### config.mk
export PLATFORM = ihp-sg13g2
export DESIGN_NAME = slice_bank_sched
export DESIGN_NICKNAME = d
export VERILOG_FILES = /design/src/rtl/slice_bank_pkg.sv /design/src/rtl/slice_bank_sched_rr_arbiter.sv /design/src/rtl/slice_bank_sched.sv
export SDC_FILE = /design/constraint.sdc
export NUM_CORES = 1
export LEC_CHECK = 0
export BUFFER_PORTS_ARGS = -buffer_cell sg13g2_buf_1
export CAP_MARGIN = 20
export CELL_PAD_IN_SITES_DETAIL_PLACEMENT = 1
export CELL_PAD_IN_SITES_GLOBAL_PLACEMENT = 1
export CORE_MARGIN = 20
export CORE_UTILIZATION = 35
export DETAILED_ROUTE_END_ITERATION = 10
export GPL_TIMING_DRIVEN = 0
export PLACE_DENSITY_LB_ADDON = 0.1
export SETUP_SLACK_MARGIN = 0.05
export SYNTH_ARGS = -nofsm -noshare
export SYNTH_HDL_FRONTEND = slang
export SYNTH_SLANG_ARGS = --single-unit
### constraint.sdc
create_clock -name clk -period 0.89 [get_ports clk]
set_input_delay 0.0445 -clock clk [delete_from_list [all_inputs] [get_ports clk]]
set_output_delay 0.0445 -clock clk [all_outputs]
set_load 0.005 [all_outputs]
### src/rtl/slice_bank_pkg.sv
`default_nettype none
// ============================================================================
// Module   : slice_bank_pkg
// Summary  : shared FSM encoding, default sizes and index-width helper
// Revision : 1.0
// ============================================================================
package slice_bank_pkg;

   localparam int NREQ_DEF   = 3;
   localparam int NSLICE_DEF = 3;
   localparam int SW_DEF     = 5;

   typedef enum logic [1:0] {
      ST_IDLE  = 2'd0,
      ST_WRITE = 2'd1,
      ST_FLUSH = 2'd2
   } state_t;

   // Width of an index into n entries, never less than one bit.
   function automatic int idx_w(input int n);
      return (n > 1) ? $clog2(n) : 1;
   endfunction

endpackage
`default_nettype wire

### src/rtl/slice_bank_sched_rr_arbiter.sv
`default_nettype none
// ============================================================================
// Module   : rr_arbiter
// Summary  : one-hot round-robin grant, search starts just above i_ptr
// Revision : 1.0
// ============================================================================
module rr_arbiter
   import slice_bank_pkg::*;
#(
   parameter int N  = NREQ_DEF,
   parameter int PW = idx_w(N)
) (
   input  logic [N-1:0]  i_req,
   input  logic [PW-1:0] i_ptr,
   output logic [N-1:0]  o_grant
);

   logic [N-1:0] w_mask;
   logic [N-1:0] w_hi;
   logic [N-1:0] w_pick;

   // Requests above the pointer win first; otherwise wrap to the lowest index.
   always_comb begin
      w_mask = '0;
      for (int i = 0; i < N; i++) begin
         w_mask[i] = (i > int'(i_ptr));
      end
      w_hi    = i_req & w_mask;
      w_pick  = (|w_hi) ? w_hi : i_req;
      o_grant = w_pick & (~w_pick + N'(1));
   end

endmodule
`default_nettype wire

### src/rtl/slice_bank_sched.sv
`default_nettype none
// ============================================================================
// Module   : slice_bank_sched
// Summary  : arbitrated writes into a registered slice bank, serial flush
// Revision : 1.0
// ============================================================================
module slice_bank_sched
   import slice_bank_pkg::*;
#(
   parameter int NREQ   = NREQ_DEF,
   parameter int NSLICE = NSLICE_DEF,
   parameter int SW     = SW_DEF
) (
   input  logic                         clk,
   input  logic                         rst,
   input  logic [NREQ-1:0]              req_valid,
   input  logic [NREQ-1:0][1:0]         req_slice,
   input  logic [NREQ-1:0][SW-1:0]      req_data,
   output logic [NREQ-1:0]              req_ready,
   input  logic                         flush_req,
   output logic                         flush_busy,
   output logic [0:NSLICE-1][SW-1:0]    bank,
   output logic [NSLICE-1:0]            bank_valid,
   output logic                         err_slice
);

   localparam int PW = idx_w(NREQ);
   localparam int CW = idx_w(NSLICE);

   state_t                      state_q, state_d;
   logic [PW-1:0]               rr_ptr_q, rr_ptr_d;
   logic [PW-1:0]               win_q, win_d;
   logic [1:0]                  slice_q, slice_d;
   logic [SW-1:0]               data_q, data_d;
   logic [CW-1:0]               cnt_q, cnt_d;
   logic [0:NSLICE-1][SW-1:0]   bank_q, bank_d;
   logic [NSLICE-1:0]           bank_valid_q, bank_valid_d;
   logic [NREQ-1:0]             w_grant;
   logic                        w_slice_ok;

   rr_arbiter #(
      .N  (NREQ),
      .PW (PW)
   ) u_arb (
      .i_req   (req_valid),
      .i_ptr   (rr_ptr_q),
      .o_grant (w_grant)
   );

   always_comb begin
      state_d      = state_q;
      rr_ptr_d     = rr_ptr_q;
      win_d        = win_q;
      slice_d      = slice_q;
      data_d       = data_q;
      cnt_d        = cnt_q;
      bank_d       = bank_q;
      bank_valid_d = bank_valid_q;
      req_ready    = '0;
      flush_busy   = 1'b0;
      err_slice    = 1'b0;
      w_slice_ok   = (int'(slice_q) < NSLICE);

      case (state_q)
         ST_IDLE: begin
            if (!rst) begin
               if (flush_req) begin
                  state_d = ST_FLUSH;
               end else if (|req_valid) begin
                  req_ready = w_grant;
                  state_d   = ST_WRITE;
                  for (int i = 0; i < NREQ; i++) begin
                     if (w_grant[i]) begin
                        win_d   = PW'(i);
                        slice_d = req_slice[i];
                        data_d  = req_data[i];
                     end
                  end
               end
            end
         end
         ST_WRITE: begin
            if (w_slice_ok) begin
               for (int s = 0; s < NSLICE; s++) begin
                  if (int'(slice_q) == s) begin
                     bank_d[s]       = data_q;
                     bank_valid_d[s] = 1'b1;
                  end
               end
            end else begin
               err_slice = !rst;
            end
            rr_ptr_d = win_q;
            state_d  = ST_IDLE;
         end
         ST_FLUSH: begin
            flush_busy = 1'b1;
            for (int s = 0; s < NSLICE; s++) begin
               if (int'(cnt_q) == s) begin
                  bank_d[s]       = '0;
                  bank_valid_d[s] = 1'b0;
               end
            end
            if (int'(cnt_q) == NSLICE - 1) begin
               cnt_d   = '0;
               state_d = ST_IDLE;
            end else begin
               cnt_d = cnt_q + CW'(1);
            end
         end
         default: state_d = ST_IDLE;
      endcase
   end

   always_ff @(posedge clk) begin
      if (rst) begin
         state_q      <= ST_IDLE;
         rr_ptr_q     <= PW'(NREQ - 1);
         win_q        <= '0;
         slice_q      <= '0;
         data_q       <= '0;
         cnt_q        <= '0;
         bank_q       <= '0;
         bank_valid_q <= '0;
      end else begin
         state_q      <= state_d;
         rr_ptr_q     <= rr_ptr_d;
         win_q        <= win_d;
         slice_q      <= slice_d;
         data_q       <= data_d;
         cnt_q        <= cnt_d;
         bank_q       <= bank_d;
         bank_valid_q <= bank_valid_d;
      end
   end

   assign bank       = bank_q;
   assign bank_valid = bank_valid_q;

endmodule
`default_nettype wire

* Yosys cells after proc, flatten, opt, wreduce, memory -nomap -nowiden
Index checks and enable logic that the tools add are counted.
** Operators by class
- Multiplexer cells :: 38
- $lt $le $gt $ge :: 3
- Bitwise gates (word level) :: 4
- Add/subtract/negate cells :: 2
- Eq/ne operators :: 14
- Reductions and logical operators :: 13
** Operators with widths (number)
- $mux 5 :: 9
- $pmux 15 s2 :: 1
- $mux 2 :: 10
- $mux 3 :: 6
- $reduce_and 4->1 :: 4
- $mux 15 :: 1
- $ne 2x2->1 const B :: 7
- $eq 2x2->1 const B :: 5
- $mux 1 :: 9
- $and 3x3->3 :: 2
- $logic_not 2->1 :: 3
- $pmux 3 s2 :: 1
- $reduce_or 3->1 :: 2
- $pmux 2 s2 :: 1
- $add 3x1->3 const B :: 1
- $ne 3x3->1 const B :: 1
- $not 3->3 :: 1
- $reduce_bool 3->1 :: 1
- $add 2x1->2 const B :: 1
- $eq 2x1->1 const B :: 1
- $gt 1x2->1 const A :: 1
- $gt 2x2->1 const A :: 1
- $lt 2x2->1 const B :: 1
- $reduce_and 2->1 :: 1
- other kinds (3) :: 3
** Word-level totals
- Bits of input ports :: 27
- Flip-flop bits (word level) :: 33
- Word-level logic and storage cells :: 86
- Output and inout port bits :: 23

* Depth between registers and ports, before layout
Gate-level depths: netlist of the first run.
- Depth in word-level cells :: 11
- Depth in mapped cells :: 6
- Depth with buffers taken out :: 5

* By module
A second synthesis of the first run with hierarchy kept.
** Second synthesis, totals
- Cell total of the unflattened synthesis :: 179
- Area total of the unflattened synthesis :: 3253.2 um^2
** Modules (own cells, without submodules)
- slice_bank_sched :: area each 3149.8 um^2, cells an instance 167, times used 1, sequential area each 1616.6 um^2
- rr_arbiter :: area each 103.4 um^2, cells an instance 12, times used 1, sequential area each 0.0 um^2

* Worst setup path after synthesis of the first run
OpenSTA, ideal clock, no wires.
- Path type :: register -> register
- Start point :: register rr_ptr_q[0]
- End point :: register data_q[0]
- Buffers on the path :: 1
- Period minus slack after synthesis :: 865 ps
- Arrival :: 741 ps
- Cell stages (with the launch flop) :: 6
- Slack :: 25 ps
- Cell sequence :: dfrbpq_1 > nand2b_2 > and2_1 > buf_1 > nor4_2 > o21ai_1
** Between the ends
- Longest elaborated chain between the ends :: 9
** RTL lines
- start: declaration :: RTL line slice_bank_sched.sv:31 : logic [PW-1:0] rr_ptr_q, rr_ptr_d;
- start signal: assignment :: RTL line slice_bank_sched.sv:118 : rr_ptr_q <= PW'(NREQ - 1);
- start signal: assignment :: RTL line slice_bank_sched.sv:127 : rr_ptr_q <= rr_ptr_d;
- $gt 1x2->1 / $gt 2x2->1 (equally long branches) :: RTL line slice_bank_sched_rr_arbiter.sv:26 : w_mask[i] = (i > int'(i_ptr));
- $and 3x3->3 * :: RTL line slice_bank_sched_rr_arbiter.sv:28 : w_hi = i_req & w_mask;
- $reduce_or 3->1 :: RTL line slice_bank_sched_rr_arbiter.sv:29 : w_pick = (|w_hi) ? w_hi : i_req;
- $mux 3 * :: RTL line slice_bank_sched_rr_arbiter.sv:29
- $not 3->3 :: RTL line slice_bank_sched_rr_arbiter.sv:30 : o_grant = w_pick & (~w_pick + N'(1));
- $add 3x1->3 :: RTL line slice_bank_sched_rr_arbiter.sv:30
- $and 3x3->3 * :: RTL line slice_bank_sched_rr_arbiter.sv:30
- $reduce_bool 3->1 (no line) / $mux 5 (equally long branches)
- $reduce_and 4->1 (no line) / $mux 5 (equally long branches)
- end signal: assignment :: RTL line slice_bank_sched.sv:130 : data_q <= data_d;
- end: declaration :: RTL line slice_bank_sched.sv:34 : logic [SW-1:0] data_q, data_d;
Every way passes the cells marked *; elsewhere a longest branch is shown, timed or not.
A chain may end at the register's enable or synchronous reset.

* Final worst setup path of the first run
- Start point :: register state_q[0]
- End point :: register win_q[0]
** Between the ends
- Longest elaborated chain between the ends :: 2
** RTL lines
- start: declaration :: RTL line slice_bank_sched.sv:30 : state_t state_q, state_d;
- start signal: assignment :: RTL line slice_bank_sched.sv:126 : state_q <= state_d;
- $logic_not 2->1 :: RTL line slice_bank_sched.sv:64 : case (state_q)
- $reduce_and 4->1 (no line)
- end signal: assignment :: RTL line slice_bank_sched.sv:128 : win_q <= win_d;
- end: declaration :: RTL line slice_bank_sched.sv:32 : logic [PW-1:0] win_q, win_d;
No other way between the ends.

==> results of run 1 <==
==> stage by stage <==
step	TNS [ns]	power, W	hold slack (ns)	cells
final	-1.200	0.003303	0.02902	347
after global routing	-2.959	0.003429	0.01796	347
after CTS	-0.7075	0.003284	0.008710	340
after detailed placement	-4.820	0.002432	0.2397	298
after global placement	-2.493	0.002419	0.2355	290
after floorplan	0	0.002317	0.1710	242
==> tightest hold or removal path, cell delays in order <==
cell and delay (ns):
buf_8 0.06, nor2_1 0.04, o21ai_1 0.04, a21oi_1 0.03
==> layer usage <==
metal	track usage, %	share of wire, %
Metal2	16.41	59
Metal4	0	0.060
Metal5	0	0
Metal3	9.536	41
==> Yosys cell counts (2+ instances only) <==
master    instances  area, um^2
nor2_1           24       174.2
nor2b_1           5       45.36
nor3_1            2       18.14
buf_2             3       27.22
or2_1             4       36.29
a21oi_1          22       199.6
nor4_2            7       152.4
buf_8             2       47.17
or4_1             2       29.03
nor2b_2           2       25.40
and2_1            3       27.22
buf_1             9       65.32
nor2_2            2       21.77
inv_1            12       65.32
dfrbpq_1         33        1617
nand3_1           6       54.43
o21ai_1          15       136.1
nand3b_1          7       88.91
a221oi_1          7       101.6
nand2_1          19       137.9
nand2b_1          4       36.29
a22oi_1          14       151.9
==> final cells by class <==
cell class / instances / area [um^2]
flip-flops and latches: 33 / 1626
clock buffers: 9 / 130.6
inverters: 12 / 67.13
fillers: 676 / 4496
tie cells: 33 / 239.5
multi-input cells: 150 / 1618
plain buffers: 12 / 150.6
repair buffers: 91 / 841.9
clock inverters: 7 / 38.10
==> power by group <==
group	internal, W	switching (W)	total, W
registers	0.00207	0.0000405	0.00211
logic	0.000207	0.000217	0.000424
clock network	0.000394	0.000377	0.000771
==> final timing paths <==
check / start / to / slack [ns] / depth (start not counted)
max: state_q[0] / win_q[0] / -0.09 / 7
max reg2reg: state_q[0] / win_q[0] / -0.09 / 7
min: rst / state_q[1] / 0.03 / 4
min reg2reg: bank[14] / bank[14] / 0.30 / 2
==> what timing repair did <==
item	in CTS	in global routing
setup buffers	29	10
pin swaps	32	17
endpoints found under the setup margin	33	36
hold endpoints to repair	0	0
resized for setup	39	14
==> state kept, by name, summed over array words and instances, names as in the netlist <==
name,flops
state_q,2
cnt_q,2
slice_q,2
data_q,5
bank,15
bank_valid,3
rr_ptr_q,2
win_q,2
==> logic make-up (layout without fill, tap and decap cells) <==
kind of cell	Yosys count	in the layout	synth area share, %
multiplexers	1	1	0.5436
AO/OA/AOI/OAI	58	58	17.65
flip-flops	33	33	48.43
AND/OR/NAND/NOR	91	91	27.02
buffers and inverters	26	131	6.142
other	1	33	0.2174
==> impl_metrics.py, run 1 <==
metrics = {
    "timing": {
        "max_freq_mhz": 1016,
        "drv_fanout": 0,
        "timing.final.crit_share_pct": 110.5,
        "clock_skew_ns": 0.003882,
        "min_period_ns": 0.9838,
        "finalSetupViolations": 29,
        "hold_viol_final": 0,
        "final.setup.worst_slack_ns": -0.09381,
        "tightest_slew_ns": 0.2165,
        "max_slew_margin_pct": 91.36,
        "rsz0062_at_grt": "yes",
        "final_max_slew_viol_count": 0,
    },
    "route": {
        "via_per_inst": 5.219,
        "wl_metal2_um": 4909,
        "drcViolationCount": 0,
        "wl_per_cell_um": 24.12,
        "drt-pass1-iter-count": 4,
        "route.metal4.wl_um": 5,
        "first_iter_violations": 98,
        "wl_um": 8370,
        "ant_nets": 0,
        "wl_metal3_um": 3455,
        "vias": 1811,
    },
    "clock_tree": {
        "clk_path_buf_depth": 2,
        "cts.sinks": 33,
        "cts_tree": "done",
        "cts_hold_buf": 0,
        "clk_latency_ns": 0.22,
        "h-tree-depth": 3,
        "cts_buffers": 9,
        "clkTransAtPathRegs_ns": 0.04,
        "root_buffer": "buf_4",
    },
    "yosys": {
        "synth_area_um2": 3338,
        "yosysUniqueCellTypes": 28,
        "synthCells": 210,
        "syn_avg_cell_area_um2": 15.90,
        "ys.flop_type": "dfrbpq_1",
        "ys.warnings.count": 1,
        "ys_seq_area_share_pct": 48.43,
        "synth_seq_cells": 33,
    },
    "floorplan": {
        "taps": 0,
        "start_util_pct": 36.26,
        "fp.dieArea_um2": 18950,
        "num_rows": 25,
        "die_h_um": 137.7,
        "io_pins": 50,
        "die_w_um": 137.7,
        "core_region_area_um2": 9208,
    },
    "cells_and_area": {
        "layout_common_cells": "buf_1, tiehi, dfrbpq_1",
        "final_common_cell": "buf_1",
        "fin_area_um2": 4712,
        "fin_nets": 369,
        "fin_util_pct": 51.17,
        "num_antenna_cells": 0,
        "drive_gt1_share_pct": 23.63,
        "area_delta_synth_final_pct": 41.14,
    },
    "critical_path": {
        "slowest_delay_ns": 0.20,
        "path_delay_family": "buffers and inverters",
        "cp-end-kind": "register",
        "critPathRequiredTime_ns": 0.99,
        "critPathMostFrequentCell": "buf_2",
        "critPathMaxFanout": 8,
        "crit_path_cell_trace": "buf_2 -> or4_1 -> buf_2 -> buf_8 -> buf_1 -> nand2_1 -> a21oi_2",
        "worstSetupPathType": "reg -> reg",
        "cp_slowest_cell": "dfrbpq_2",
        "startpoint_type": "register",
        "cp.arrival_ns": 1.08,
        "critPathBufInv": 4,
    },
    "global_route": {
        "gr-total-overflow": 0,
        "grt_pass1_vias": 1983,
        "grt_pass1_wl_um": 13280,
        "grt_max_degree": 9,
        "antenna_found_initial": 0,
        "grtUsageTotal_pct": 6.273,
    },
    "hold_path": {
        "hold_class": "in -> reg",
    },
    "power_and_ir_drop": {
        "power_density_nw_per_um2": 701.0,
        "p_leak_nw": 267.9,
        "peakVddDrop_mv": 3.391,
    },
    "place": {
        "dp_hpwl_um": 6231,
        "placed_area_um2": 3979,
        "gp_congestion": 0.5132,
        "portBuffers": 48,
        "post-place-ws_ns": -0.3117,
    },
    "outcome": {
        "violations": "setup timing",
        "status": "complete, but fails checks",
    },
    "run": {
        "cap_violations": 0,
    },
}
(Power assumes the default switching activity.)
==> run 2: changes to the inputs <==
Settings changed: BUFFER_PORTS_ARGS -buffer_cell sg13g2_buf_1 to unset, DONT_BUFFER_PORTS set to 1, PLACE_DENSITY set to 0.72, PLACE_DENSITY_LB_ADDON 0.1 to unset.
==> run 2 against run 1 <==
The run still ends with setup timing unresolved. Combinational power is 12% lower. Global-route usage is 0.52 points lower. Final area is 7.7% lower. Critical path depth is 1 lower. Via count is 7.4% lower. Non-clock buffer count is 48 lower. Largest power group unchanged. Highest routed layer unchanged.
==> impl_metrics.py, run 2 (same netlist as run 1, synthesis figures left out) <==
metrics = {
    "outcome": {
        "status": "complete, but fails checks",
        "violations": "setup timing",
    },
    "critical_path": {
        "startpoint_type": "register",
        "reg2reg_slack_ns": -0.05,
        "worstSetupPathType": "reg -> reg",
        "cp-end-kind": "register",
        "slowest_delay_ns": 0.21,
        "cp-startpoint": "state_q[1]",
        "critPathMaxFanout": 6,
        "crit_path_cell_trace": "buf_2 -> nor2b_2 -> buf_1 -> and2_2 -> a22oi_1 -> nor2_1",
        "endpoint": "bank[6]",
        "cp.depth": 6,
        "critPathRequiredTime_ns": 0.99,
        "cp_slowest_cell": "dfrbpq_2",
        "rr_endpoint": "bank[6]",
        "r2r_cells": 6,
        "r2r-start": "state_q[1]",
        "critPathBufInv": 2,
        "cp.arrival_ns": 1.04,
        "path_delay_family": "simple AND/OR/NAND/NOR gates",
    },
    "place": {
        "placed_area_um2": 3631,
        "dp_hpwl_um": 5790,
        "dp_cells": 250,
        "gp_congestion": 0.5443,
        "portBuffers": 0,
    },
    "floorplan": {
        "fp.dieArea_um2": 18950,
        "io_pins": 50,
        "die_w_um": 137.7,
        "start_util_pct": 36.26,
        "taps": 0,
        "num_rows": 25,
        "die_h_um": 137.7,
        "core_region_area_um2": 9208,
    },
    "power_and_ir_drop": {
        "p_switching_w": 0.0006019,
        "swShare_pct": 18.55,
        "p_clk_share_pct": 23.5,
        "p_leak_nw": 292.6,
        "p_int_w": 0.002643,
        "combPwrFrac_pct": 11.5,
        "seq_power_share_pct": 65.0,
        "peakVddDrop_mv": 6.316,
        "power_density_nw_per_um2": 746.1,
    },
    "timing": {
        "min_period_ns": 0.9399,
        "clock_skew_ns": 0.006701,
        "timing.final.crit_share_pct": 105.6,
        "hold-worst-slack_ns": 0.02708,
        "final_max_slew_viol_count": 0,
        "final.setup.worst_slack_ns": -0.04988,
        "finalSetupViolations": 16,
        "drv_fanout": 0,
        "tightest_slew_ns": 0.2187,
        "rsz0062_at_grt": "yes",
        "max_slew_margin_pct": 91.28,
        "hold_viol_final": 0,
        "max_freq_mhz": 1064,
    },
    "hold_path": {
        "min-delay-start": "rst",
        "hold_class": "in -> reg",
    },
    "cells_and_area": {
        "drive_gt1_share_pct": 23.08,
        "finalNonFillerCells": 299,
        "fin_nets": 321,
        "fin_area_um2": 4349,
        "area_delta_synth_final_pct": 30.27,
        "largest_register_ffs": 15,
        "final_common_cell": "tiehi",
        "layout_common_cells": "tiehi, buf_1, dfrbpq_1",
        "num_antenna_cells": 0,
    },
    "clock_tree": {
        "clk_path_buf_depth": 2,
        "clk_latency_ns": 0.23,
        "cts_tree": "done",
        "clkTransAtPathRegs_ns": 0.04,
        "root_buffer": "buf_4",
        "h-tree-depth": 3,
        "cts_buffers": 9,
        "cts.sinks": 33,
    },
    "global_route": {
        "antenna_found_initial": 0,
        "grt_pass1_wl_um": 12080,
        "grt_max_degree": 9,
        "grt_pass1_vias": 1815,
        "gr-total-overflow": 0,
        "grtUsageTotal_pct": 5.751,
    },
    "route": {
        "wl_per_cell_um": 25.90,
        "first_iter_violations": 107,
        "drcViolationCount": 0,
        "via_per_inst": 5.609,
        "wl_um": 7744,
        "drt-pass1-iter-count": 4,
        "ant_nets": 0,
        "vias": 1677,
    },
    "run": {
        "cap_violations": 0,
    },
}
run 2: how the worst min path moves through the flow:
stage | to | cells past startpoint
2_1_floorplan | state_q[1] | 2
3_3_place_gp | state_q[1] | 2
3_5_place_dp | state_q[1] | 2
4_1_cts | data_q[4] | 3
5_1_grt | data_q[4] | 3
6_report | slice_q[1] | 3
run 2: area by class of cell:
type | instances | area [um^2]
Sequential cell | 33 | 1626
Inverter | 12 | 70.76
Multi-Input combinational cell | 150 | 1620
Clock inverter | 7 | 38.10
Buffer | 11 | 136.1
Tie cell | 33 | 239.5
Fill cell | 661 | 4859
Clock buffer | 9 | 130.6
Timing Repair Buffer | 44 | 488.1
run 2: power by group through the flow:
stage	Clock [W]	Sequential (W)	Combinational [W]
floorplan	0	0.00211	0.000206
global placement	0	0.00213	0.000246
detailed placement	0	0.00213	0.000262
CTS	0.000782	0.00211	0.000332
global route	0.000843	0.00211	0.000411
finish	0.000763	0.00211	0.000373
run 2: timing repair:
item | CTS | global route
gates cloned | 0 | 0
pin swaps | 27 | 12
hold endpoints to repair | 8 | 0
gates resized for setup | 19 | 24
endpoints found under the setup margin | 32 | 34
setup buffers | 19 | 8
hold buffers | 9 | 0
run 2: tightest hold or removal path, delay by kind of cell:
kind,cells,cell delay [ns]
AOI/OAI and AO/OA,1,0.04
and+or+nand+nor,1,0.07
buffers and inverters,1,0.06
run 2: routing by layer:
metal / track usage (%) / wire length [um]
Metal5: 0 / 0
Metal2: 14.27 / 4130
Metal4: 0 / 56
Metal3: 9.316 / 3558
run 2: stage by stage:
stage,total power (W),TNS (ns),setup slack [ns],utilization [%]
3_5_place_dp,0.002389,-3.313,-0.1753,39.43
3_3_place_gp,0.002372,-2.423,-0.1505,38.80
4_1_cts,0.003221,-0.4101,-0.05467,45.32
6_report,0.003245,-0.5276,-0.04988,47.23
2_1_floorplan,0.002317,0,0.06085,-
5_1_grt,0.003369,-2.384,-0.1312,47.23
==> run 3: changes to the inputs <==
Settings changed: REMOVE_ABC_BUFFERS set to 1.
==> run 3 against run 2 <==
The flow still finishes with violations (setup timing). Clock-buffer cell count did not move. Maximum frequency rose by 0.42%. Global-route usage fell by 0.50 points. Core utilization fell by 1.5 points. Worst setup slack improved by 0.0039 ns. Clock power barely moved. Highest routed layer unchanged.
==> impl_metrics.py, run 3 (same netlist as run 1, synthesis figures left out) <==
metrics = {
    "outcome": {
        "status": "complete, but fails checks",
        "violations": "setup timing",
    },
    "critical_path": {
        "worstSetupPathType": "reg -> reg",
        "cp.arrival_ns": 1.03,
        "critPathMaxFanout": 6,
        "startpoint_type": "register",
        "critPathRequiredTime_ns": 0.98,
        "cp-end-kind": "register",
    },
    "clock_tree": {
        "clk_path_buf_depth": 2,
        "cts_tree": "done",
        "h-tree-depth": 3,
        "clkTransAtPathRegs_ns": 0.04,
        "cts_buffers": 9,
        "clk_latency_ns": 0.22,
        "cts.sinks": 33,
        "root_buffer": "buf_4",
    },
    "cells_and_area": {
        "fin_util_pct": 45.73,
        "drive_gt1_share_pct": 21.60,
        "area_delta_synth_final_pct": 26.14,
        "num_antenna_cells": 0,
        "largest_register_ffs": 15,
        "layout_common_cells": "tiehi, dfrbpq_1, buf_1",
        "fin_nets": 309,
        "final_common_cell": "tiehi",
        "finalNonFillerCells": 287,
    },
    "timing": {
        "min_period_ns": 0.9359,
        "rsz0062_at_grt": "yes",
        "final.setup.worst_slack_ns": -0.04594,
        "hold_viol_final": 0,
        "finalSetupViolations": 17,
        "final_max_slew_viol_count": 0,
        "max_freq_mhz": 1068,
        "clock_skew_ns": 0.003309,
        "timing.final.crit_share_pct": 105.2,
        "max_slew_margin_pct": 91.89,
        "tightest_slew_ns": 0.2033,
        "drv_fanout": 0,
    },
    "power_and_ir_drop": {
        "p_switching_w": 0.0005799,
        "combPwrFrac_pct": 10.2,
        "p_leak_nw": 304.5,
        "p_clk_share_pct": 23.9,
        "seq_power_share_pct": 65.9,
        "swShare_pct": 18.16,
        "power_density_nw_per_um2": 758.5,
        "peakVddDrop_mv": 4.618,
        "p_int_w": 0.002614,
    },
    "route": {
        "vias": 1601,
        "first_iter_violations": 100,
        "wl_um": 7533,
        "drt-pass1-iter-count": 4,
        "via_per_inst": 5.578,
        "ant_nets": 0,
        "wl_per_cell_um": 26.25,
        "drcViolationCount": 0,
    },
    "floorplan": {
        "fp.dieArea_um2": 18950,
        "core_region_area_um2": 9208,
        "die_h_um": 137.7,
        "start_util_pct": 36.26,
        "die_w_um": 137.7,
        "num_rows": 25,
        "io_pins": 50,
        "taps": 0,
    },
    "global_route": {
        "grt_max_degree": 33,
        "grt_pass1_wl_um": 11000,
        "grt_pass1_vias": 1655,
        "grtUsageTotal_pct": 5.250,
        "gr-total-overflow": 0,
        "antenna_found_initial": 0,
    },
    "place": {
        "post-place-ws_ns": -0.1469,
        "portBuffers": 0,
        "dp_cells": 230,
        "dp_hpwl_um": 5247,
        "gp_congestion": 0.5304,
    },
    "hold_path": {
        "hold_class": "in -> reg",
    },
    "run": {
        "cap_violations": 0,
    },
}
[run 3: cell count changes in the layout (fill, tap and decap cells not counted), sizes merged]
cell	before	now
buf	55	43
[run 3: metal layers]
layer | GRT usage, % | wire (um) | share of wire, %
Metal5 | 0 | 0 | 0
Metal4 | 0 | 93 | 1.2
Metal3 | 8.381 | 3371 | 45
Metal2 | 13.19 | 4068 | 54
[run 3: what timing repair did]
action                                  in CTS  in global routing
pin swaps                                   25                 19
setup buffers                               22                  7
hold buffers                                 9                  0
endpoints found under the setup margin      32                 33
endpoints found under the hold margin       32                  0
gates resized for setup                     15                 24
[run 3: final timing paths]
| check | from | end | slack [ns] | cells after the start |
|---|---|---|---|---|
| worst max-delay path | rr_ptr_q[1] | data_q[0] | -0.05 | 5 |
| worst min-delay path | req_valid[0] | slice_q[0] | 0.05 | 3 |
| worst max register to register | rr_ptr_q[1] | data_q[0] | -0.05 | 5 |
| worst min register to register | win_q[1] | win_q[1] | 0.30 | 2 |
[run 3: power groups by stage]
stage	Clock, W	Combinational [W]	Sequential [W]
after floorplan	0	0.000171	0.00211
after global placement	0	0.000204	0.00212
after detailed placement	0	0.000211	0.00212
after CTS	0.000789	0.000287	0.00210
after global routing	0.000844	0.000360	0.00211
final	0.000763	0.000325	0.00211
[run 3: critical path, cell delays in order, from the launching register on]
cell and delay, ns:
dfrbpq_2 0.22, nand2b_2 0.14, buf_4 0.10, a221oi_1 0.18
nor4_2 0.07, o21ai_1 0.10
[run 3: metrics by stage]
| step | instance area (um^2) | hold WS [ns] | total power, W | TNS, ns |
|---|---|---|---|---|
| finish | 4211 | 0.04573 | 0.003194 | -0.4288 |
| global route | 4211 | 0.05836 | 0.003315 | -2.007 |
| CTS | 4012 | 0.04182 | 0.003180 | -0.4402 |
| detailed placement | 3446 | 0.1137 | 0.002336 | -2.583 |
| global placement | 3431 | 0.1114 | 0.002327 | -2.230 |
| floorplan | 3431 | 0.09722 | 0.002282 | 0 |
[run 3: cell type report]
cell class,instances,area (um^2)
clock buffer,9,130.6
clock inverter,7,38.10
fill,647,4997
inverter,12,70.76
multi-input combinational,150,1626
sequential,33,1624
tie,33,239.5
timing repair buffer,43,482.6
